This run uses the ASAP7 PDK with modified .lib files. The gates' delay, capacitance and power values were changed, so the results differ from those of the original ASAP7. The other PDK files (.lef, .gds, wire RC) are unchanged.

<file path="config.mk">
export PLATFORM = asap7
export DESIGN_NAME = uart_tx_sched
export DESIGN_NICKNAME = d
export VERILOG_FILES = /design/src/rtl/uart_tx_sched.sv
export SDC_FILE = /design/constraint.sdc
export NUM_CORES = 1
export LEC_CHECK = 0
export BUFFER_PORTS_ARGS = -buffer_cell BUFx3_ASAP7_75t_R
export CAP_MARGIN = 0
export CORE_MARGIN = 1
export CORE_UTILIZATION = 54
export CORNER = TC
export DETAILED_ROUTE_END_ITERATION = 6
export PLACE_DENSITY_LB_ADDON = 0.08
export SETUP_SLACK_MARGIN = 30.0
export SYNTH_ARGS = -nofsm -noshare
export SYNTH_HDL_FRONTEND = slang
export SYNTH_SLANG_ARGS = --single-unit
export TC_NLDM_LIB_FILES = /design/modified/asap7sc7p5t_AO_RVT_TT_nldm_211120.lib /design/modified/asap7sc7p5t_INVBUF_RVT_TT_nldm_220122.lib /design/modified/asap7sc7p5t_OA_RVT_TT_nldm_211120.lib /design/modified/asap7sc7p5t_SIMPLE_RVT_TT_nldm_211120.lib /design/modified/asap7sc7p5t_SEQ_RVT_TT_nldm_220123.lib
</file>
<file path="constraint.sdc">
# times in ps, capacitances in fF
create_clock -name clk -period 400 [get_ports clk]
set_input_delay 20 -clock clk [delete_from_list [all_inputs] [get_ports clk]]
set_output_delay 20 -clock clk [all_outputs]
set_load 2 [all_outputs]
</file>
<file path="src/rtl/uart_tx_sched.sv">
// uart_tx_sched: four-way packet-locking round-robin scheduler
// feeding one shared UART transmitter.
module uart_tx_sched #(
  parameter int HOLD_TIMEOUT = 1023
) (
  input  logic        clk,
  input  logic        rst_n,
  input  logic [3:0]  req,
  input  logic [31:0] req_data,
  input  logic [3:0]  req_last,
  output logic [3:0]  ack,
  output logic [7:0]  tx_data,
  output logic        tx_start,
  input  logic        tx_busy,
  output logic        gnt_valid,
  output logic [1:0]  gnt_id,
  output logic        timeout
);

  localparam int CW =
    (HOLD_TIMEOUT < 1) ? 1 : $clog2(HOLD_TIMEOUT + 1);
  localparam logic [CW-1:0] CNT_END = CW'(HOLD_TIMEOUT - 1);

  typedef enum logic [1:0] {
    IDLE,
    WAIT_BUSY,
    WAIT_DONE,
    HOLD
  } state_e;

  state_e        state_q, state_d;
  logic [1:0]    ptr_q, ptr_d;
  logic [7:0]    tx_data_q, tx_data_d;
  logic          tx_start_q, tx_start_d;
  logic [3:0]    ack_q, ack_d;
  logic          gnt_valid_q, gnt_valid_d;
  logic [1:0]    gnt_id_q, gnt_id_d;
  logic          timeout_q, timeout_d;
  logic [CW-1:0] cnt_q, cnt_d;
  logic          last_q, last_d;
  logic          arm_q, arm_d;

  logic          win_found;
  logic [1:0]    win_id;
  logic          launch;
  logic [1:0]    lid;

  // Lowest rotation offset from ptr wins, so scan downward.
  always_comb begin
    win_found = 1'b0;
    win_id    = ptr_q;
    for (int k = 3; k >= 0; k--) begin
      if (req[ptr_q + 2'(k)]) begin
        win_found = 1'b1;
        win_id    = ptr_q + 2'(k);
      end
    end
  end

  always_comb begin
    state_d     = state_q;
    ptr_d       = ptr_q;
    tx_data_d   = tx_data_q;
    tx_start_d  = 1'b0;
    ack_d       = 4'b0000;
    gnt_valid_d = gnt_valid_q;
    gnt_id_d    = gnt_id_q;
    timeout_d   = 1'b0;
    cnt_d       = '0;
    last_d      = last_q;
    arm_d       = 1'b1;
    launch      = 1'b0;
    lid         = gnt_id_q;

    unique case (state_q)
      IDLE: begin
        // arm_q keeps the first edge after reset from launching
        if (arm_q && win_found && !tx_busy) begin
          launch = 1'b1;
          lid    = win_id;
        end
      end
      WAIT_BUSY: begin
        if (tx_busy) state_d = WAIT_DONE;
      end
      WAIT_DONE: begin
        if (!tx_busy) begin
          if (last_q) begin
            state_d     = IDLE;
            gnt_valid_d = 1'b0;
            ptr_d       = gnt_id_q + 2'd1;
          end else begin
            state_d = HOLD;
          end
        end
      end
      HOLD: begin
        if (req[gnt_id_q]) begin
          launch = 1'b1;
        end else if (cnt_q == CNT_END) begin
          timeout_d   = 1'b1;
          gnt_valid_d = 1'b0;
          ptr_d       = gnt_id_q + 2'd1;
          state_d     = IDLE;
        end else begin
          cnt_d = cnt_q + CW'(1);
        end
      end
      default: state_d = IDLE;
    endcase

    if (launch) begin
      tx_data_d   = req_data[{lid, 3'b000} +: 8];
      tx_start_d  = 1'b1;
      ack_d[lid]  = 1'b1;
      gnt_id_d    = lid;
      gnt_valid_d = 1'b1;
      last_d      = req_last[lid];
      state_d     = WAIT_BUSY;
    end
  end

  always_ff @(posedge clk or negedge rst_n) begin
    if (!rst_n) begin
      state_q     <= IDLE;
      ptr_q       <= 2'd0;
      tx_data_q   <= 8'h00;
      tx_start_q  <= 1'b0;
      ack_q       <= 4'b0000;
      gnt_valid_q <= 1'b0;
      gnt_id_q    <= 2'd0;
      timeout_q   <= 1'b0;
      cnt_q       <= '0;
      last_q      <= 1'b0;
      arm_q       <= 1'b0;
    end else begin
      state_q     <= state_d;
      ptr_q       <= ptr_d;
      tx_data_q   <= tx_data_d;
      tx_start_q  <= tx_start_d;
      ack_q       <= ack_d;
      gnt_valid_q <= gnt_valid_d;
      gnt_id_q    <= gnt_id_d;
      timeout_q   <= timeout_d;
      cnt_q       <= cnt_d;
      last_q      <= last_d;
      arm_q       <= arm_d;
    end
  end

  assign ack       = ack_q;
  assign tx_data   = tx_data_q;
  assign tx_start  = tx_start_q;
  assign gnt_valid = gnt_valid_q;
  assign gnt_id    = gnt_id_q;
  assign timeout   = timeout_q;

endmodule
</file>
<file path="asap7_excerpts/config.mk">
# From asap7/config.mk (excerpt)
# A value set with ?= is a default, which the design's own settings replace.
export DONT_USE_CELLS          = *x1p*_ASAP7* *xp*_ASAP7*
export DONT_USE_CELLS          += SDF* ICG*
export IO_PLACER_H             ?= M4
export IO_PLACER_V             ?= M5
export PLACE_DENSITY ?= 0.60
export MIN_ROUTING_LAYER       ?= M2
export MIN_CLK_ROUTING_LAYER   ?= M4
export MAX_ROUTING_LAYER       ?= M7
</file>
<file path="asap7_excerpts/tech.lef">
# From asap7/lef/asap7_tech_1x_201209.lef (excerpt)
LAYER M1
  TYPE ROUTING ;
  DIRECTION VERTICAL ;
  PITCH 0.036 ;
  WIDTH 0.018 ;
END M1
LAYER M2
  TYPE ROUTING ;
  DIRECTION HORIZONTAL ;
  WIDTH 0.018 ;
  PITCH 0.045 0.036 ;
END M2
LAYER M3
  TYPE ROUTING ;
  DIRECTION VERTICAL ;
  PITCH 0.036 ;
  WIDTH 0.018 ;
END M3
LAYER M4
  TYPE ROUTING ;
  DIRECTION HORIZONTAL ;
  PITCH 0.048 ;
  WIDTH 0.024 ;
END M4
LAYER M5
  TYPE ROUTING ;
  DIRECTION VERTICAL ;
  PITCH 0.048 ;
  WIDTH 0.024 ;
END M5
LAYER M6
  TYPE ROUTING ;
  DIRECTION HORIZONTAL ;
  PITCH 0.064 ;
  WIDTH 0.032 ;
END M6
LAYER M7
  TYPE ROUTING ;
  DIRECTION VERTICAL ;
  PITCH 0.064 ;
  WIDTH 0.032 ;
  TYPE ROUTING ;
  DIRECTION VERTICAL ;
END M7
# From asap7/lef/asap7sc7p5t_28_R_1x_220121a.lef (excerpt)
SITE asap7sc7p5t
  CLASS CORE ;
  SIZE 0.054 BY 0.270 ;
END asap7sc7p5t
</file>
<file path="asap7_excerpts/setRC.tcl">
# From asap7/setRC.tcl (excerpt)
# Resistance in kohm and capacitance in fF, per um of wire. Final timing uses extracted values instead.
set_layer_rc -layer M2 -resistance 4.62311E-02 -capacitance 1.84542E-01
set_layer_rc -layer M3 -resistance 3.63251E-02 -capacitance 1.53955E-01
set_layer_rc -layer M4 -resistance 2.03083E-02 -capacitance 1.89434E-01
set_layer_rc -layer M5 -resistance 1.93005E-02 -capacitance 1.71593E-01
set_layer_rc -layer M6 -resistance 1.18619E-02 -capacitance 1.76146E-01
set_layer_rc -layer M7 -resistance 1.25311E-02 -capacitance 1.47030E-01
set_wire_rc -signal -resistance 3.23151E-02 -capacitance 1.73323E-01
set_wire_rc -clock -resistance 5.13971E-02 -capacitance 1.44549E-01
</file>
<file path="asap7_excerpts/modified/cells.lib">
/* Modified .lib (not the original ASAP7 values) */
/* Excerpt of the modified library that the flow read. Cells: for some kinds of gate, the type with
   the most total area after synthesis of run 1. Some cells of the worst setup path after synthesis
   of run 1 are included. Some of that path's arcs have their delay table, with only the index
   points near the path's slews and loads. Where several tables fit an arc's edges, the slowest sets
   its delay; tables that set no delay on this path are left out. The other tables are samples, cut
   to their first index points. All files have the units and conditions of the first. Other cells,
   attributes and tables are omitted. */
/* /design/modified/asap7sc7p5t_AO_RVT_TT_nldm_211120.lib (modified) */
library (asap7sc7p5t_AO_RVT_TT_nldm_211120) {
  delay_model : table_lookup;
  capacitive_load_unit (1,ff);
  leakage_power_unit : "1pW";
  time_unit : "1ps";
  voltage_unit : "1V";
  input_threshold_pct_fall : 50;
  input_threshold_pct_rise : 50;
  nom_voltage : 0.7;
  output_threshold_pct_fall : 50;
  output_threshold_pct_rise : 50;
  slew_lower_threshold_pct_fall : 10;
  slew_lower_threshold_pct_rise : 10;
  slew_upper_threshold_pct_fall : 90;
  slew_upper_threshold_pct_rise : 90;
  lu_table_template (delay_template_7x7_x1) {
    variable_1 : input_net_transition;
    variable_2 : total_output_net_capacitance;
  }
  cell (AO221x1_ASAP7_75t_R) {
    area : 0.1458;
    leakage_power () {
      value : 294.818;
    }
    pin (Y) {
      direction : output;
      function : "(A1 * A2) + (B1 * B2) + (C)";
    }
    pin (A1) {
      direction : input;
      capacitance : 0.632359;
    }
    pin (A2) {
      direction : input;
      capacitance : 0.586392;
    }
    pin (B1) {
      direction : input;
      capacitance : 0.6939;
    }
    pin (B2) {
      direction : input;
      capacitance : 0.649838;
    }
    pin (C) {
      direction : input;
      capacitance : 0.645422;
    }
  }
  cell (AOI21x1_ASAP7_75t_R) {
    area : 0.11664;
    pin (Y) {
      direction : output;
      function : "(!A1 * !B) + (!A2 * !B)";
      timing () {
        related_pin : "B";
        timing_sense : negative_unate;
        timing_type : combinational;
        when : "(A1 * !A2)";
        cell_rise (delay_template_7x7_x1) {
          index_1 ("20, 40");
          index_2 ("5.76, 11.52");
          values ( \
            "34.8207, 57.2122", \
            "41.5055, 63.7484" \
          );
        }
      }
    }
    pin (A1) {
      direction : input;
      capacitance : 1.49078;
    }
    pin (A2) {
      direction : input;
      capacitance : 1.29081;
    }
    pin (B) {
      direction : input;
      capacitance : 1.52006;
    }
  }
}
/* /design/modified/asap7sc7p5t_INVBUF_RVT_TT_nldm_220122.lib (modified) */
library (asap7sc7p5t_INVBUF_RVT_TT_nldm_211120) {
  lu_table_template (delay_template_7x7_x1) {
    variable_1 : input_net_transition;
    variable_2 : total_output_net_capacitance;
  }
  power_lut_template (power_template_7x7_x1) {
    variable_1 : input_transition_time;
    variable_2 : total_output_net_capacitance;
  }
  cell (BUFx2_ASAP7_75t_R) {
    area : 0.0729;
    leakage_power () {
      value : 208.732;
    }
    pin (Y) {
      direction : output;
      function : "A";
    }
    pin (A) {
      direction : input;
      capacitance : 0.609078;
    }
  }
  cell (BUFx6f_ASAP7_75t_R) {
    area : 0.1458;
    pin (Y) {
      direction : output;
      function : "A";
      timing () {
        related_pin : "A";
        timing_sense : positive_unate;
        timing_type : combinational;
        cell_rise (delay_template_7x7_x1) {
          index_1 ("10, 20, 40");
          index_2 ("2.88, 5.76, 11.52");
          values ( \
            "10.6729, 12.2437, 15.0117", \
            "12.8216, 14.3859, 17.1425", \
            "16.0617, 17.674, 20.4608" \
          );
        }
      }
    }
    pin (A) {
      direction : input;
      capacitance : 1.37127;
    }
  }
  cell (INVx1_ASAP7_75t_R) {
    area : 0.04374;
    leakage_power () {
      value : 68.0412;
    }
    pin (Y) {
      direction : output;
      function : "!A";
      internal_power () {
        related_pin : "A";
        rise_power (power_template_7x7_x1) {
          index_1 ("5, 10");
          index_2 ("0.72, 1.44, 2.88");
          values ( \
            "0.149538, 0.153451, 0.156094", \
            "0.142972, 0.146663, 0.147793" \
          );
        }
      }
    }
    pin (A) {
      direction : input;
      capacitance : 0.737714;
    }
  }
  cell (INVx3_ASAP7_75t_R) {
    area : 0.0729;
    pin (Y) {
      direction : output;
      function : "!A";
      timing () {
        related_pin : "A";
        timing_sense : negative_unate;
        timing_type : combinational;
        cell_fall (delay_template_7x7_x1) {
          index_1 ("20, 40, 80");
          index_2 ("1.44, 2.88, 5.76, 11.52");
          values ( \
            "7.79905, 10.2187, 13.9224, 19.9399", \
            "10.1385, 13.5056, 18.5908, 26.1873", \
            "13.0921, 17.7861, 24.8597, 35.3633" \
          );
        }
      }
    }
    pin (A) {
      direction : input;
      capacitance : 2.10256;
    }
  }
}
/* /design/modified/asap7sc7p5t_OA_RVT_TT_nldm_211120.lib (modified) */
library (asap7sc7p5t_OA_RVT_TT_nldm_211120) {
  lu_table_template (delay_template_7x7_x1) {
    variable_1 : input_net_transition;
    variable_2 : total_output_net_capacitance;
  }
  cell (OA211x2_ASAP7_75t_R) {
    area : 0.11664;
    pin (Y) {
      direction : output;
      function : "(A1 * B * C) + (A2 * B * C)";
      timing () {
        related_pin : "B";
        timing_sense : positive_unate;
        timing_type : combinational;
        when : "(A1 * A2 * C)";
        cell_fall (delay_template_7x7_x1) {
          index_1 ("5, 10, 20, 40");
          index_2 ("1.44, 2.88, 5.76");
          values ( \
            "28.4229, 31.6703, 36.877", \
            "29.8367, 33.1113, 38.2873", \
            "32.51, 35.7688, 40.9799", \
            "38.6595, 41.8752, 47.1276" \
          );
        }
      }
    }
    pin (A1) {
      direction : input;
      capacitance : 0.47833;
    }
    pin (A2) {
      direction : input;
      capacitance : 0.50657;
    }
    pin (B) {
      direction : input;
      capacitance : 0.385936;
    }
    pin (C) {
      direction : input;
      capacitance : 0.396365;
    }
  }
  cell (OA21x2_ASAP7_75t_R) {
    area : 0.10206;
    leakage_power () {
      value : 440.999;
    }
    pin (Y) {
      direction : output;
      function : "(A1 * B) + (A2 * B)";
    }
    pin (A1) {
      direction : input;
      capacitance : 0.54359;
    }
    pin (A2) {
      direction : input;
      capacitance : 0.573193;
    }
    pin (B) {
      direction : input;
      capacitance : 0.561201;
    }
  }
}
/* /design/modified/asap7sc7p5t_SIMPLE_RVT_TT_nldm_211120.lib (modified) */
library (asap7sc7p5t_SIMPLE_RVT_TT_nldm_211120) {
  lu_table_template (delay_template_7x7_x1) {
    variable_1 : input_net_transition;
    variable_2 : total_output_net_capacitance;
  }
  power_lut_template (power_template_7x7_x1) {
    variable_1 : input_transition_time;
    variable_2 : total_output_net_capacitance;
  }
  cell (AND2x2_ASAP7_75t_R) {
    area : 0.08748;
    leakage_power () {
      value : 206.705;
    }
    pin (Y) {
      direction : output;
      function : "(A * B)";
      internal_power () {
        related_pin : "B";
        rise_power (power_template_7x7_x1) {
          index_1 ("5, 10, 20");
          index_2 ("1.44, 2.88");
          values ( \
            "0.16284, 0.170212", \
            "0.159695, 0.166986", \
            "0.154029, 0.158261" \
          );
        }
      }
    }
    pin (A) {
      direction : input;
      capacitance : 0.43016;
    }
    pin (B) {
      direction : input;
      capacitance : 0.468427;
    }
  }
  cell (AND5x1_ASAP7_75t_R) {
    area : 0.11664;
    pin (Y) {
      direction : output;
      function : "(A * B * C * D * E)";
      timing () {
        related_pin : "C";
        timing_sense : positive_unate;
        timing_type : combinational;
        cell_rise (delay_template_7x7_x1) {
          index_1 ("40, 80, 160");
          index_2 ("5.76, 11.52");
          values ( \
            "74.8942, 101.75", \
            "82.0149, 109.068", \
            "92.3523, 119.656" \
          );
        }
      }
    }
    pin (A) {
      direction : input;
      capacitance : 0.458754;
    }
    pin (B) {
      direction : input;
      capacitance : 0.416219;
    }
    pin (C) {
      direction : input;
      capacitance : 0.415393;
    }
    pin (D) {
      direction : input;
      capacitance : 0.416674;
    }
    pin (E) {
      direction : input;
      capacitance : 0.449471;
    }
  }
  cell (NAND2x1_ASAP7_75t_R) {
    area : 0.08748;
    leakage_power () {
      value : 160.574;
    }
    pin (Y) {
      direction : output;
      function : "(!A) + (!B)";
      timing () {
        related_pin : "A";
        timing_sense : negative_unate;
        timing_type : combinational;
        cell_rise (delay_template_7x7_x1) {
          index_1 ("5, 10, 20");
          index_2 ("0.72, 1.44");
          values ( \
            "6.74512, 8.67185", \
            "7.86013, 9.8501", \
            "10.238, 12.1904" \
          );
        }
      }
    }
    pin (A) {
      direction : input;
      capacitance : 1.0595;
    }
    pin (B) {
      direction : input;
      capacitance : 1.05965;
    }
  }
  cell (NOR2x1_ASAP7_75t_R) {
    area : 0.08748;
    leakage_power () {
      value : 127.197;
    }
    pin (Y) {
      direction : output;
      function : "(!A * !B)";
      timing () {
        related_pin : "B";
        timing_sense : negative_unate;
        timing_type : combinational;
        cell_fall (delay_template_7x7_x1) {
          index_1 ("10, 20, 40");
          index_2 ("2.88, 5.76");
          values ( \
            "16.9381, 26.5521", \
            "20.463, 30.178", \
            "26.9904, 37.4856" \
          );
        }
      }
    }
    pin (A) {
      direction : input;
      capacitance : 1.01137;
    }
    pin (B) {
      direction : input;
      capacitance : 1.02735;
    }
  }
  cell (OR3x1_ASAP7_75t_R) {
    area : 0.08748;
    leakage_power () {
      value : 245.978;
    }
    pin (Y) {
      direction : output;
      function : "(A) + (B) + (C)";
    }
    pin (A) {
      direction : input;
      capacitance : 0.63883;
    }
    pin (B) {
      direction : input;
      capacitance : 0.597307;
    }
    pin (C) {
      direction : input;
      capacitance : 0.597616;
    }
  }
  cell (OR4x1_ASAP7_75t_R) {
    area : 0.10206;
    pin (Y) {
      direction : output;
      function : "(A) + (B) + (C) + (D)";
      timing () {
        related_pin : "D";
        timing_sense : positive_unate;
        timing_type : combinational;
        cell_fall (delay_template_7x7_x1) {
          index_1 ("5, 10");
          index_2 ("0.72, 1.44");
          values ( \
            "41.4416, 46.0416", \
            "42.5836, 47.1694" \
          );
        }
      }
    }
    pin (A) {
      direction : input;
      capacitance : 0.643869;
    }
    pin (B) {
      direction : input;
      capacitance : 0.596003;
    }
    pin (C) {
      direction : input;
      capacitance : 0.591599;
    }
    pin (D) {
      direction : input;
      capacitance : 0.612611;
    }
  }
  cell (TIEHIx1_ASAP7_75t_R) {
    area : 0.04374;
    leakage_power () {
      value : 1.13111;
    }
    pin (H) {
      direction : output;
      function : "1";
    }
  }
  cell (XOR2x2_ASAP7_75t_R) {
    area : 0.16038;
    leakage_power () {
      value : 368.514;
    }
    pin (Y) {
      direction : output;
      function : "(A * !B) + (!A * B)";
      timing () {
        related_pin : "A";
        timing_sense : positive_unate;
        timing_type : combinational;
        when : "!B";
        cell_rise (delay_template_7x7_x1) {
          index_1 ("5, 10, 20");
          index_2 ("1.44, 2.88");
          values ( \
            "16.5741, 19.385", \
            "17.442, 20.251", \
            "19.0514, 21.8472" \
          );
        }
      }
    }
    pin (A) {
      direction : input;
      capacitance : 0.828753;
    }
    pin (B) {
      direction : input;
      capacitance : 0.874828;
    }
  }
}
/* /design/modified/asap7sc7p5t_SEQ_RVT_TT_nldm_220123.lib (modified) */
library (asap7sc7p5t_SEQ_RVT_TT_nldm_220123) {
  lu_table_template (delay_template_7x7) {
    variable_1 : input_net_transition;
    variable_2 : total_output_net_capacitance;
  }
  power_lut_template (passive_power_template_7x1) {
    variable_1 : input_transition_time;
  }
  cell (DFFASRHQNx1_ASAP7_75t_R) {
    area : 0.37908;
    leakage_power () {
      value : 401.091;
    }
    pin (QN) {
      direction : output;
      function : "IQN";
      timing () {
        related_pin : "CLK";
        timing_sense : non_unate;
        timing_type : rising_edge;
        cell_rise (delay_template_7x7) {
          index_1 ("5, 10, 20");
          index_2 ("2.88, 5.76, 11.52");
          values ( \
            "66.3016, 80.6909, 105.455", \
            "68.065, 82.4552, 107.219", \
            "71.4958, 85.8809, 110.666" \
          );
        }
      }
    }
    pin (CLK) {
      direction : input;
      capacitance : 0.439754;
      internal_power () {
        when : "(!D * !RESETN * !SETN * !QN)";
        rise_power (passive_power_template_7x1) {
          index_1 ("5, 10");
          values ( \
            "0.245653, 0.242979" \
          );
        }
      }
    }
    pin (D) {
      direction : input;
      capacitance : 0.533595;
    }
    pin (RESETN) {
      direction : input;
      capacitance : 0.7028;
    }
    pin (SETN) {
      direction : input;
      capacitance : 1.02548;
    }
    ff (IQN,IQNN) {
      clear : "!SETN";
      clocked_on : "CLK";
      next_state : "!D";
      preset : "!RESETN";
    }
  }
}
</file>
(results with the modified .lib)
Word level (Yosys, flattened, before mapping)
Cells that the tools add are included.
{"block": "op_classes", "add_sub_neg": 5, "order_cmp": 7, "eq_ne": 13, "n_shift": 1, "muxes": 53, "reduce_logical": 11}
{"op": "two-way mux 2 bit", "count": 16}
{"op": "variable part select 32 x 6 -> 8 bit", "count": 1}
{"op": "two-way mux 10 bit", "count": 3}
{"op": "two-way mux 1 bit", "count": 22}
{"op": "< comparator 2 x 3 -> 1 bit (second input constant)", "count": 6}
{"op": "inequality test 3 bit (second input constant)", "count": 5}
{"op": "AND reduction 5 bit", "count": 3}
{"op": "binary-select mux 1 bit (select 2 bit)", "count": 6}
{"op": "adder 10 x 1 -> 10 bit (second input constant)", "count": 1}
{"op": "== test 10 bit (second input constant)", "count": 1}
{"op": "inequality test 2 bit (second input constant)", "count": 4}
{"op": "one-hot mux 2 bit (3 select lines)", "count": 1}
{"op": "adder 2 x 1 -> 2 bit (second input constant)", "count": 2}
{"op": "adder 2 bit (second input constant)", "count": 2}
{"op": "== test 2 bit (second input constant)", "count": 2}
{"op": "two-way mux 4 bit", "count": 1}
{"op": "one-hot mux 1 bit (2 select lines)", "count": 2}
{"op": "one-hot mux 2 bit (2 select lines)", "count": 1}
{"op": "nonzero test 4 bit", "count": 1}
{"op": "logical AND 1 bit", "count": 3}
{"op": "nonzero test 3 bit", "count": 1}
{"op": "demux 1 bit (select 2 bit)", "count": 1}
{"op": "== test 2 x 1 -> 1 bit (second input constant)", "count": 1}
{"op": "greater-or-equal comparator 2 x 1 -> 1 bit (second input constant)", "count": 1}
{"op": "other kinds (3)", "count": 3}
{"block": "totals", "register_bits": 33, "inputBits": 43, "elab_cells": 101}

Depth between registers and ports, before layout
Gate-level depths: netlist of run 1.
{"block": "logic_depth", "depth_word": 16, "ltp_mapped": 10}

Least setup slack after synthesis of run 1
Ideal clock, no wire load.
{"block": "synth_path", "kind": "register to register", "start": "register state_q[1]", "end": "register tx_data_q[2], in the netlist tx_data[2]", "t_arrival_ps": 321.2, "t_required_ps": 391.0, "setup_slack_ps": 69.8, "stages_incl_launch_ff": 9, "period_less_slack_ps": 330.2, "path_cell_list": "DFFASRHQNx1 AND5x1 BUFx6f NOR2x1 AOI21x1 INVx3 AND2x4 OR4x1 OA211x2"}
{"block": "synth_between", "elab_chain_cells": 3, "elab_cells_between_ends": 5}
{"item": "start: declaration", "line": "31", "text": "state_e state_q, state_d;"}
{"item": "start signal: assignment", "line": "137", "text": "state_q <= state_d;"}
{"item": "zero test 2 bit", "line": "75", "text": "unique case (state_q)"}
{"item": "two-way mux 2 bit", "line": "75"}
{"item": "variable part select 32 x 6 -> 8 bit", "line": "113", "text": "tx_data_d = req_data[{lid, 3'b000} +: 8];"}
{"item": "end signal: assignment", "line": "139", "text": "tx_data_q <= tx_data_d;"}
{"item": "end: declaration", "line": "33", "text": "logic [7:0] tx_data_q, tx_data_d;"}
Parallel ways exist; a longest one is shown, timed or not.
A chain may end at the register's enable or synchronous reset.

Worst setup path after layout of run 1
Ends and elaborated chain as after synthesis.

The excerpt's cells in the synthesized netlist of run 1
{"cell": "DFFASRHQNx1", "count": 33, "total_area_um2": 12.510}
{"cell": "AND2x2", "count": 25, "total_area_um2": 2.187}
{"cell": "INVx1", "count": 33, "total_area_um2": 1.443}
{"cell": "AO221x1", "count": 9, "total_area_um2": 1.312}
{"cell": "NAND2x1", "count": 14, "total_area_um2": 1.225}
{"cell": "OA21x2", "count": 10, "total_area_um2": 1.021}
{"cell": "OR3x1", "count": 11, "total_area_um2": 0.962}
{"cell": "NOR2x1", "count": 7, "total_area_um2": 0.612}
{"cell": "OA211x2", "count": 5, "total_area_um2": 0.583}
{"cell": "BUFx2", "count": 7, "total_area_um2": 0.510}
{"cell": "XOR2x2", "count": 3, "total_area_um2": 0.481}
{"cell": "AOI21x1", "count": 4, "total_area_um2": 0.467}
{"cell": "OR4x1", "count": 4, "total_area_um2": 0.408}
{"cell": "BUFx6f", "count": 2, "total_area_um2": 0.292}
{"cell": "AND5x1", "count": 1, "total_area_um2": 0.117}
{"cell": "INVx3", "count": 1, "total_area_um2": 0.073}
{"cell": "TIEHIx1", "count": 1, "total_area_um2": 0.044}
{"cell": "types not in the excerpt (12)", "count": 55, "total_area_um2": 5.482}
{"cell": "all cells", "count": 225, "total_area_um2": 29.729}

Worst setup path after synthesis of run 1, arc by arc
Ideal clock, no wire load.
{"block": "synth_launch", "kind": "register to register", "launch_clock_arrival_ps": 0.0}
{"cell": "DFFASRHQNx1", "arc": "CLK to QN", "edge_in_out": "rise to rise", "input_transition_ps": 0.0, "load_cap_fF": 4.64, "arc_delay_ps": 73.3, "out_arrival_ps": 73.3}
{"cell": "AND5x1", "arc": "C to Y", "edge_in_out": "rise to rise", "input_transition_ps": 55.0, "load_cap_fF": 1.37, "arc_delay_ps": 57.0, "out_arrival_ps": 130.3}
{"cell": "BUFx6f", "arc": "A to Y", "edge_in_out": "rise to rise", "input_transition_ps": 26.0, "load_cap_fF": 8.62, "arc_delay_ps": 16.7, "out_arrival_ps": 147.1}
{"cell": "NOR2x1", "arc": "B to Y", "edge_in_out": "rise to fall", "input_transition_ps": 11.2, "load_cap_fF": 3.16, "arc_delay_ps": 18.3, "out_arrival_ps": 165.4}
{"cell": "AOI21x1", "arc": "B to Y", "edge_in_out": "fall to rise", "input_transition_ps": 28.8, "load_cap_fF": 6.46, "arc_delay_ps": 40.5, "out_arrival_ps": 205.9}
{"cell": "INVx3", "arc": "A to Y", "edge_in_out": "rise to fall", "input_transition_ps": 63.2, "load_cap_fF": 5.34, "arc_delay_ps": 21.3, "out_arrival_ps": 227.2}
{"cell": "AND2x4", "arc": "B to Y", "edge_in_out": "fall to fall", "input_transition_ps": 24.1, "load_cap_fF": 0.61, "arc_delay_ps": 25.6, "out_arrival_ps": 252.8}
{"cell": "OR4x1", "arc": "D to Y", "edge_in_out": "fall to fall", "input_transition_ps": 7.1, "load_cap_fF": 0.38, "arc_delay_ps": 39.8, "out_arrival_ps": 292.5}
{"cell": "OA211x2", "arc": "B to Y", "edge_in_out": "fall to fall", "input_transition_ps": 13.3, "load_cap_fF": 0.53, "arc_delay_ps": 28.7, "out_arrival_ps": 321.2}
{"block": "synth_capture", "t_arrival_ps": 321.2, "t_required_ps": 391.0, "setup_slack_ps": 69.8}

(results with the modified .lib)
==> impl_metrics.tcl, run 1 <==
set metrics [dict create \
    ctsResizeCount 0 \
    netlist_area_um2 29.7 \
    grt_pass1_wl_um 994 \
    final_cell_mix "BUFx3, TIEHIx1, INVx1, DFFASRHQNx1, AND2x2" \
    vias 2350 \
    grt_max_degree 34 \
    max_stage_delay_ps 84 \
    portBuffers 59 \
    rsz0062_at_grt "no" \
    period_minus_slack_ps 356 \
    finalCoreUtilization_pct 71.4 \
    synth_fa_ha_area_share_pct 0 \
    drcViolationCount 0 \
    end_kind "flop" \
    cts_sinks 33 \
    hp-class "in -> reg" \
    firstDrtPassIters 4 \
    synth_compound_area_share_pct 19.8 \
    status "complete, no violations" \
    initial_core_util_pct 55.5 \
    yosys_warnings 1 \
    pwr-share-seq_pct 29.1 \
    worst-path-buf-inv 1 \
    avgViaCountPerCell 6.27 \
    synth-xor-area-share_pct 1.62 \
    grt_pass1_vias 2301 \
    placed_area_um2 37.4 \
    leakage_nw 47.4 \
    relSlewSlack_pct 70.5 \
    diodes 0 \
    clk_path_buf_depth 2 \
    place_congestion 0.541 \
    finalSetupTns_ps 0 \
    fill_cells 305 \
    wl_per_cell_um 1.63 \
    cts_buffers 5 \
    synthDistinctLibCells 29 \
    synth_seq_cells 33 \
    drv_cap 0 \
    worstPathRequired_ps 428 \
    nets 363 \
    cp_data_arrival_time_ps 384 \
    final_common_cell "BUFx3" \
    fp.dieH_um 9.42 \
    die-area_um2 88.7 \
    cts_tree "done" \
    timing.final.crit_share_pct 89.0 \
    drive_gt1_share_pct 40.5 \
    sw_frac_of_total_pct 41.6 \
    timing.final.max_slew_violations 0 \
    synthSimpleGateAreaFrac_pct 28.4 \
    setup-violations-final 0 \
    syn2layout_area_growth_pct 28.6 \
    pin_count 60 \
    core_area_um2 53.5 \
    die_w_um 9.42 \
    synth-async-reset-ratio_pct 100 \
    path_cells "AND5x1, NOR2x1, AOI21x1, INVx3, AND2x4, OR4x1, OA211x2" \
    skew_ps 3.34 \
    design_area_um2 38.2 \
    power_density_nw_per_um2 12000 \
    grt_overflow 0 \
    clk_pin_slew_ps 22 \
    p_comb_share_pct 56.6 \
    critPathMaxFanout 19 \
    p_clk_share_pct 14.3 \
    yosysSeqAreaShare_pct 42.1 \
    switching_power_uw 192 \
    synth-main-ff-cell "DFFASRHQNx1" \
    synth_comb_area_leader "simple AND/OR/NAND/NOR gates" \
    track_usage_pct 8.82 \
    worstMarginPinSlew_ps 94.4 \
    ant_nets 0 \
    internal_power_uw 269 \
    syn-mean-instance-area_um2 0.132 \
    ff2ff_setup_slack_ps 44 \
    fmax_mhz 2810 \
    crit_path_top_delay_cell "DFFASRHQNx1" \
    syn_inst 225 \
    worst_setup_path_start_kind "flop" \
    cts_root_buf "BUFx2" \
    routed_wl_um 612 \
    htreeDepth 2 \
    crit_type "reg -> reg" \
    drt_iter0_markers 69 \
    hold_viol 0 \
    dp_hpwl_um 475 \
    rows 27 \
    irDropWorstVdd_mv 2.77 \
    clkLatencyLatePin_ps 34 \
    path_delay_family "simple AND/OR/NAND/NOR gates" \
]
-- tightest hold or removal path: stages --
cell and delay (ps):
BUFx3 9, OAI21x1 10, AOI221x1 13
-- area by class of cell --
type / count / area (µm²) / area share, %
clock buffer: 7 / 0.656 / 1.72
clock inverter: 1 / 0.0729 / 0.191
inverter: 35 / 1.57 / 4.12
multi-input combinational: 147 / 14.8 / 38.7
sequential: 33 / 12.5 / 32.7
tap: 54 / 1.57 / 4.12
tie: 34 / 1.49 / 3.89
timing repair buffer: 64 / 5.57 / 14.6
-- cell usage after synthesis, types with 2 or more instances --
master / instances / share of area (%)
XOR2x2: 3 / 1.6
AO21x1: 14 / 4.1
OR2x2: 9 / 2.6
INVx1: 33 / 4.9
NAND2x1: 14 / 4.1
BUFx6f: 2 / 0.98
AND4x1: 3 / 1.0
OR4x1: 4 / 1.4
OA21x2: 10 / 3.4
AO221x1: 9 / 4.4
DFFASRHQNx1: 33 / 42
AND3x1: 18 / 5.3
OAI21x1: 4 / 1.6
OA211x2: 5 / 2.0
AND2x2: 25 / 7.4
AOI21x1: 4 / 1.6
BUFx2: 7 / 1.7
OR3x1: 11 / 3.2
NOR2x1: 7 / 2.1
-- power groups by stage --
stage,Combinational (mW),Clock [mW],Sequential [mW]
after floorplan,0.211,0,0.125
after global placement,0.257,0,0.136
after detailed placement,0.260,0,0.136
after CTS,0.261,0.0662,0.134
after global routing,0.273,0.0697,0.136
final,0.261,0.0658,0.134
-- worst paths after layout --
check / cells past startpoint / end / startpoint
max: 7 / tx_data[2]$_DFFE_PN0P_ / state_q[1]$_DFFE_PN0P_
min: 3 / last_q$_DFFE_PN0P_ / req_last[3]
max reg2reg: 7 / tx_data[2]$_DFFE_PN0P_ / state_q[1]$_DFFE_PN0P_
min reg2reg: 2 / cnt_q[6]$_DFF_PN0_ / cnt_q[6]$_DFF_PN0_
max in group asynchronous: 3 / gnt_id[0]$_DFFE_PN0P_ / rst_n
min in group asynchronous: 3 / tx_data[3]$_DFFE_PN0P_ / rst_n
-- cell families (layout without fill, tap and decap cells) --
logic type | after synthesis | count (layout)
simple gates | 94 | 94
compound gates | 50 | 50
buf+inv | 44 | 107
flops | 33 | 33
xor+xnor | 3 | 3
other cells | 1 | 34
-- registers in the layout (all words and copies together) (netlist names) --
signal and flops:
gnt_id 2, tx_start 1, tx_data 8, cnt_q 10, timeout 1, ack 4, arm_q 1, last_q 1
state_q 2, ptr_q 2, gnt_valid 1
-- metrics by stage --
| step | cells | hold WS, ps | setup WS, ps | power, mW |
|---|---|---|---|---|
| finish | 375 | 2.99 | 44.2 | 0.460 |
| global route | 375 | 1.35 | 33.0 | 0.478 |
| CTS | 375 | 3.24 | 48.1 | 0.462 |
| detailed placement | 365 | 21.6 | 51.9 | 0.396 |
| global placement | 365 | 21.0 | 57.8 | 0.393 |
| floorplan | 258 | -1.59 | 69.8 | 0.337 |
-- timing repair --
| action | in CTS | in global routing |
|---|---|---|
| setup buffers | 0 | 0 |
| hold buffers | 2 | 0 |
| hold endpoints to repair | 33 | 0 |
-- metal layers --
layer  up-vias  wire length [µm]  global-route usage [%]
M4          50                61                    3.45
M1         912                 -                       -
M6           0                 0                       0
M5           2                44                    4.24
M2        1236               198                    17.5
M3         150               307                    17.9
M7           -                 0                       0
Note: power is estimated with default switching activity, not from simulation.
==> inputs of run 2 (changes only) <==
--- a/config.mk
+++ b/config.mk
@@ -12,6 +12,7 @@
 export CORNER = TC
 export DETAILED_ROUTE_END_ITERATION = 6
 export PLACE_DENSITY_LB_ADDON = 0.08
+export REMOVE_ABC_BUFFERS = 1
 export SETUP_SLACK_MARGIN = 30.0
 export SYNTH_ARGS = -nofsm -noshare
 export SYNTH_HDL_FRONTEND = slang
(results with the modified .lib)
==> impl_metrics.tcl, run 2 (synthesis gave the netlist of run 1 again) <==
set metrics [dict create \
    wl_per_cell_um 1.48 \
    drcViolationCount 0 \
    final_cell_mix "BUFx3, TIEHIx1, INVx1, DFFASRHQNx1, AND2x2" \
    cts_root_buf "BUFx2" \
    finalSetupTns_ps 0 \
    portBuffers 59 \
    skew_ps 4.12 \
    clk_path_buf_depth 2 \
    cts_buffers 5 \
    worstPathRequired_ps 428 \
    timing.final.crit_share_pct 87.4 \
    fp.dieH_um 9.42 \
    vias 2358 \
    avgViaCountPerCell 6.29 \
    pin_count 60 \
    hp-class "in -> reg" \
    worst_setup_path_start_kind "flop" \
    largest_register "cnt_q" \
    track_usage_pct 8.06 \
    relSlewSlack_pct 71.5 \
    period_minus_slack_ps 350 \
    nets 363 \
    grt_pass1_vias 2231 \
    fin_ws_ps 50.4 \
    leakage_nw 47.2 \
    firstDrtPassIters 3 \
    critPathMaxFanout 19 \
    timing.final.max_slew_violations 0 \
    largest_reg_flops 10 \
    drv_cap 0 \
    status "complete, no violations" \
    fin_total_pwr_uw 452 \
    preCtsSetupSlack_ps 54.1 \
    final_common_cell "BUFx3" \
    fill_cells 325 \
    wl_m3_um 262 \
    htreeDepth 2 \
    power_density_nw_per_um2 11800 \
    setup-violations-final 0 \
    diodes 0 \
    dp_hpwl_um 439 \
    initial_core_util_pct 55.5 \
    core_area_um2 53.5 \
    drt_iter0_markers 66 \
    ant_nets 0 \
    whs_ps 5.35 \
    hold_viol 0 \
    syn2layout_area_growth_pct 28.4 \
    ctsResizeCount 0 \
    drive_gt1_share_pct 40.5 \
    wl_m4_um 68 \
    rsz0062_at_grt "no" \
    cts_setup_buffers 0 \
    clk_pin_slew_ps 21 \
    cp_data_arrival_time_ps 378 \
    routed_wl_um 555 \
    cts_tree "done" \
    wl_m2_um 186 \
    cts_sinks 33 \
    worstMarginPinSlew_ps 91.1 \
    place_congestion 0.525 \
    rows 27 \
    grt_max_degree 34 \
    die_w_um 9.42 \
    clkLatencyLatePin_ps 33 \
    fmax_mhz 2860 \
    crit_type "reg -> reg" \
    die-area_um2 88.7 \
    irDropWorstVdd_mv 2.45 \
    finalCoreUtilization_pct 71.3 \
    end_kind "flop" \
    grt_pass1_wl_um 929 \
    grt_overflow 0 \
]
## run 2: cell types whose count changed in the layout (fill, tap and decap cells not counted)
| cell | previous run | this run |
|---|---|---|
| BUFx6f | 2 | 0 |
| BUFx2 | 7 | 8 |
| BUFx8 | 0 | 1 |
| INVx2 | 1 | 2 |
| INVx3 | 2 | 1 |
## run 2: final timing paths
kind	depth (start not counted)	to	from	slack [ps]
max in group asynchronous	3	tx_data[5]$_DFFE_PN0P_	rst_n	365
max reg2reg	8	tx_data[2]$_DFFE_PN0P_	state_q[1]$_DFFE_PN0P_	50
min	3	last_q$_DFFE_PN0P_	req_last[3]	5
max	8	tx_data[2]$_DFFE_PN0P_	state_q[1]$_DFFE_PN0P_	50
min reg2reg	2	cnt_q[8]$_DFF_PN0_	cnt_q[8]$_DFF_PN0_	72
min in group asynchronous	3	state_q[0]$_DFFE_PN0P_	rst_n	6
## run 2: power by group
group	leakage, nW	internal [mW]	total, mW	switching (mW)
Clock	1.06	0.0275	0.0599	0.0324
Sequential	7.27	0.106	0.134	0.0276
Combinational	38.9	0.132	0.258	0.126
Total	47.2	0.266	0.452	0.186
## run 2: final cells by class
cell class,instances,area (µm²),area share [%]
multi-input combinational,147,14.8,38.8
tap,54,1.57,4.12
inverter,35,1.57,4.12
clock buffer,7,0.612,1.60
clock inverter,1,0.0583,0.153
tie,34,1.49,3.89
timing repair buffer,64,5.57,14.6
sequential,33,12.5,32.8
## run 2: stage by stage
| stage | std cells | area (µm²) |
|---|---|---|
| 2_1_floorplan | 249 | 30.4 |
| 5_1_grt | 375 | 38.2 |
| 6_report | 375 | 38.2 |
| 3_3_place_gp | 365 | 37.4 |
| 4_1_cts | 375 | 38.2 |
| 3_5_place_dp | 365 | 37.4 |
## run 2: layer usage
| metal | share of wire [%] | GRT usage, % | vias to the layer above |
|---|---|---|---|
| M1 | - | - | 912 |
| M2 | 34 | 17.0 | 1225 |
| M3 | 47 | 15.3 | 174 |
| M4 | 12 | 3.63 | 47 |
| M5 | 6.7 | 3.70 | 0 |
| M6 | 0 | 0 | 0 |
| M7 | 0 | 0 | - |
## run 2: worst max-delay path: stages, from the launching register on
cell	delay, ps
DFFASRHQNx1	84
AND5x1	56
BUFx3	20
NOR2x1	22
AOI21x1	31
INVx3	26
AND2x4	31
OR4x1	41
OA211x2	29
## run 2: timing repair
| item | CTS | global route |
|---|---|---|
| hold buffers | 2 | 0 |
| endpoints found under the hold margin | 33 | 0 |
| setup endpoints to repair | 0 | 0 |
==> inputs of run 3 (changes only) <==
--- a/config.mk
+++ b/config.mk
@@ -5,15 +5,18 @@
 export SDC_FILE = /design/constraint.sdc
 export NUM_CORES = 1
 export LEC_CHECK = 0
+export ABC_AREA = 1
 export BUFFER_PORTS_ARGS = -buffer_cell BUFx3_ASAP7_75t_R
 export CAP_MARGIN = 0
 export CORE_MARGIN = 1
-export CORE_UTILIZATION = 54
+export CORE_UTILIZATION = 56
 export CORNER = TC
 export DETAILED_ROUTE_END_ITERATION = 6
+export HOLD_SLACK_MARGIN = 5.0
 export PLACE_DENSITY_LB_ADDON = 0.08
 export REMOVE_ABC_BUFFERS = 1
 export SETUP_SLACK_MARGIN = 30.0
+export SLEW_MARGIN = 20
 export SYNTH_ARGS = -nofsm -noshare
 export SYNTH_HDL_FRONTEND = slang
 export SYNTH_SLANG_ARGS = --single-unit
(results with the modified .lib)
==> impl_metrics.tcl, run 3 <==
set metrics [dict create \
    status "complete, no violations" \
    diodes 0 \
    initial_core_util_pct 57.1 \
    nets 479 \
    cts_setup_buffers 0 \
    wl_per_cell_um 1.29 \
    irDropWorstVdd_mv 3.45 \
    die-area_um2 110 \
    syn_inst 333 \
    timing.final.max_slew_violations 0 \
    timing.final.crit_share_pct 85.0 \
    hold_viol 0 \
    setup-violations-final 0 \
    clk_pin_slew_ps 20 \
    hp-class "in -> reg" \
    fin_total_pwr_uw 687 \
    skew_ps 2.98 \
    rsz0062_at_grt "no" \
    syn-mean-instance-area_um2 0.122 \
    rows 31 \
    ys_top_cells_by_area "DFFASRHQNx1, NAND2x1, NAND3x1, INVx1, NAND2x2" \
    synth_common_cells "NAND2x1, INVx1, DFFASRHQNx1, NAND3x1, OAI21x1" \
    critPathMaxFanout 19 \
    drv_cap 0 \
    clk_path_buf_depth 2 \
    worst_setup_path_start_kind "flop" \
    leakage_nw 55.2 \
    fp.dieH_um 10.5 \
    synth.most_common_cell "NAND2x1" \
    final_cell_mix "NAND2x1, INVx1, BUFx3" \
    dp_hpwl_um 538 \
    final_common_cell "NAND2x1" \
    yosys_warnings 1 \
    ctsResizeCount 0 \
    vias 2693 \
    cts_tree "done" \
    core_area_um2 71.0 \
    fin_ws_ps 60.0 \
    grt_overflow 0 \
    syn2layout_area_growth_pct 23.0 \
    synth.top_cell.area_share_pct 30.9 \
    grt_max_degree 34 \
    largest_reg_flops 10 \
    yosysSeqAreaShare_pct 30.9 \
    synth_top_area_cell "DFFASRHQNx1" \
    routed_wl_um 644 \
    largest_register "cnt_q" \
    firstDrtPassIters 6 \
    drive_gt1_share_pct 26.5 \
    grt_pass1_wl_mm 1.13 \
    fmax_mhz 2940 \
    ant_nets 0 \
    netlist_area_um2 40.5 \
    end_kind "flop" \
    htreeDepth 2 \
    drt_iter0_markers 49 \
    synth-async-reset-ratio_pct 100 \
    portBuffers 59 \
    relSlewSlack_pct 70.2 \
    grt_pass1_vias 2753 \
    place_congestion 0.559 \
    cts_root_buf "BUFx2" \
    clkLatencyLatePin_ps 33 \
    cts_buffers 5 \
    track_usage_pct 7.73 \
    crit_type "reg -> reg" \
    cts_sinks 33 \
    avgViaCountPerCell 5.40 \
    synthDistinctLibCells 27 \
    worstPathRequired_ps 416 \
    pin_count 60 \
    preCtsSetupSlack_ps 73.9 \
    worstMarginPinSlew_ps 95.5 \
    drcViolationCount 0 \
    die_w_um 10.5 \
    synth_seq_cells 33 \
    finalSetupTns_ps 0 \
    period_minus_slack_ps 340 \
    synth-main-ff-cell "DFFASRHQNx1" \
    cp_data_arrival_time_ps 356 \
    power_density_nw_per_um2 13800 \
]
-- run 3: cell types whose count changed after synthesis, moves of 13 or more --
cell	change
NAND2x1	+75
INVx1	+45
NAND3x1	+33
AND2x2	-25
AND3x1	-17
NAND2x2	+14
OAI21x1	+13
-- run 3: logic make-up (layout without fill, tap and decap cells) --
family	after synthesis	count (layout)	share of synthesized area [%]
DFF	33	33	30.9
other	1	34	0.108
AOI/OAI and AO/OA	27	27	7.24
buffers and inverters	95	166	12.5
xor gates and xnor gates	7	7	2.77
and+or+nand+nor	170	170	46.5
-- run 3: area by class of cell --
type	instances	area [µm²]
Tap cell	62	1.81
Timing Repair Buffer	68	5.83
Multi-Input combinational cell	204	22.9
Fill cell	429	21.2
Sequential cell	33	12.5
Inverter	90	4.42
Tie cell	34	1.49
Clock buffer	8	0.860
-- run 3: final timing paths --
kind,from,endpoint,slack [ps],cells past startpoint
setup / recovery,ptr_q[1]$_DFFE_PN0P_,tx_data[3]$_DFFE_PN0P_,60,13
hold / removal,req_data[1],tx_data[1]$_DFFE_PN0P_,7,5
setup reg to reg,ptr_q[1]$_DFFE_PN0P_,tx_data[3]$_DFFE_PN0P_,60,13
hold reg to reg,gnt_valid$_DFFE_PN0P_,gnt_valid$_DFFE_PN0P_,62,3
max in group asynchronous,rst_n,tx_data[4]$_DFFE_PN0P_,364,3
min in group asynchronous,rst_n,cnt_q[1]$_DFF_PN0_,8,3
-- run 3: worst max-delay path, stage by stage, from the launching register on --
cell         delay (ps)
DFFASRHQNx1          99
INVx1                29
NAND3x1              21
NAND2x1               8
NOR2x1               23
NAND2x1              13
NAND2x1              13
NAND3x2              14
NAND2x2              35
NAND2x1              17
OAI21x1              12
INVx1                10
NAND3x1               8
BUFx2                12
-- run 3: stage by stage --
step / std cells / hold WS [ps] / utilization, % / area [µm²]
final: 499 / 7.21 / 70.2 / 49.8
after detailed placement: 483 / 21.4 / 68.2 / 48.4
after global placement: 483 / 21.7 / 68.2 / 48.4
after global routing: 499 / 5.53 / 70.2 / 49.8
after CTS: 498 / 6.28 / 70.1 / 49.7
after floorplan: 361 / -1.59 / - / 41.3
-- run 3: metal layers --
metal | vias up | global-route usage [%] | routed length, µm
M5 | 0 | 3.40 | 38
M1 | 1151 | - | -
M4 | 38 | 2.76 | 43
M2 | 1389 | 15.2 | 236
M3 | 115 | 16.3 | 325
M7 | - | 0 | 0
M6 | 0 | 0 | 0
-- run 3: repair_timing --
item,CTS,global route
hold endpoints to repair,36,1
hold buffers,7,1
setup endpoints to repair,0,0
-- run 3: where the power goes --
part           internal [mW]  leakage (nW)  total (mW)  switching (mW)
sequential             0.108          7.21       0.134          0.0251
combinational          0.177          46.4       0.481           0.304
clock                 0.0407          1.57      0.0728          0.0320
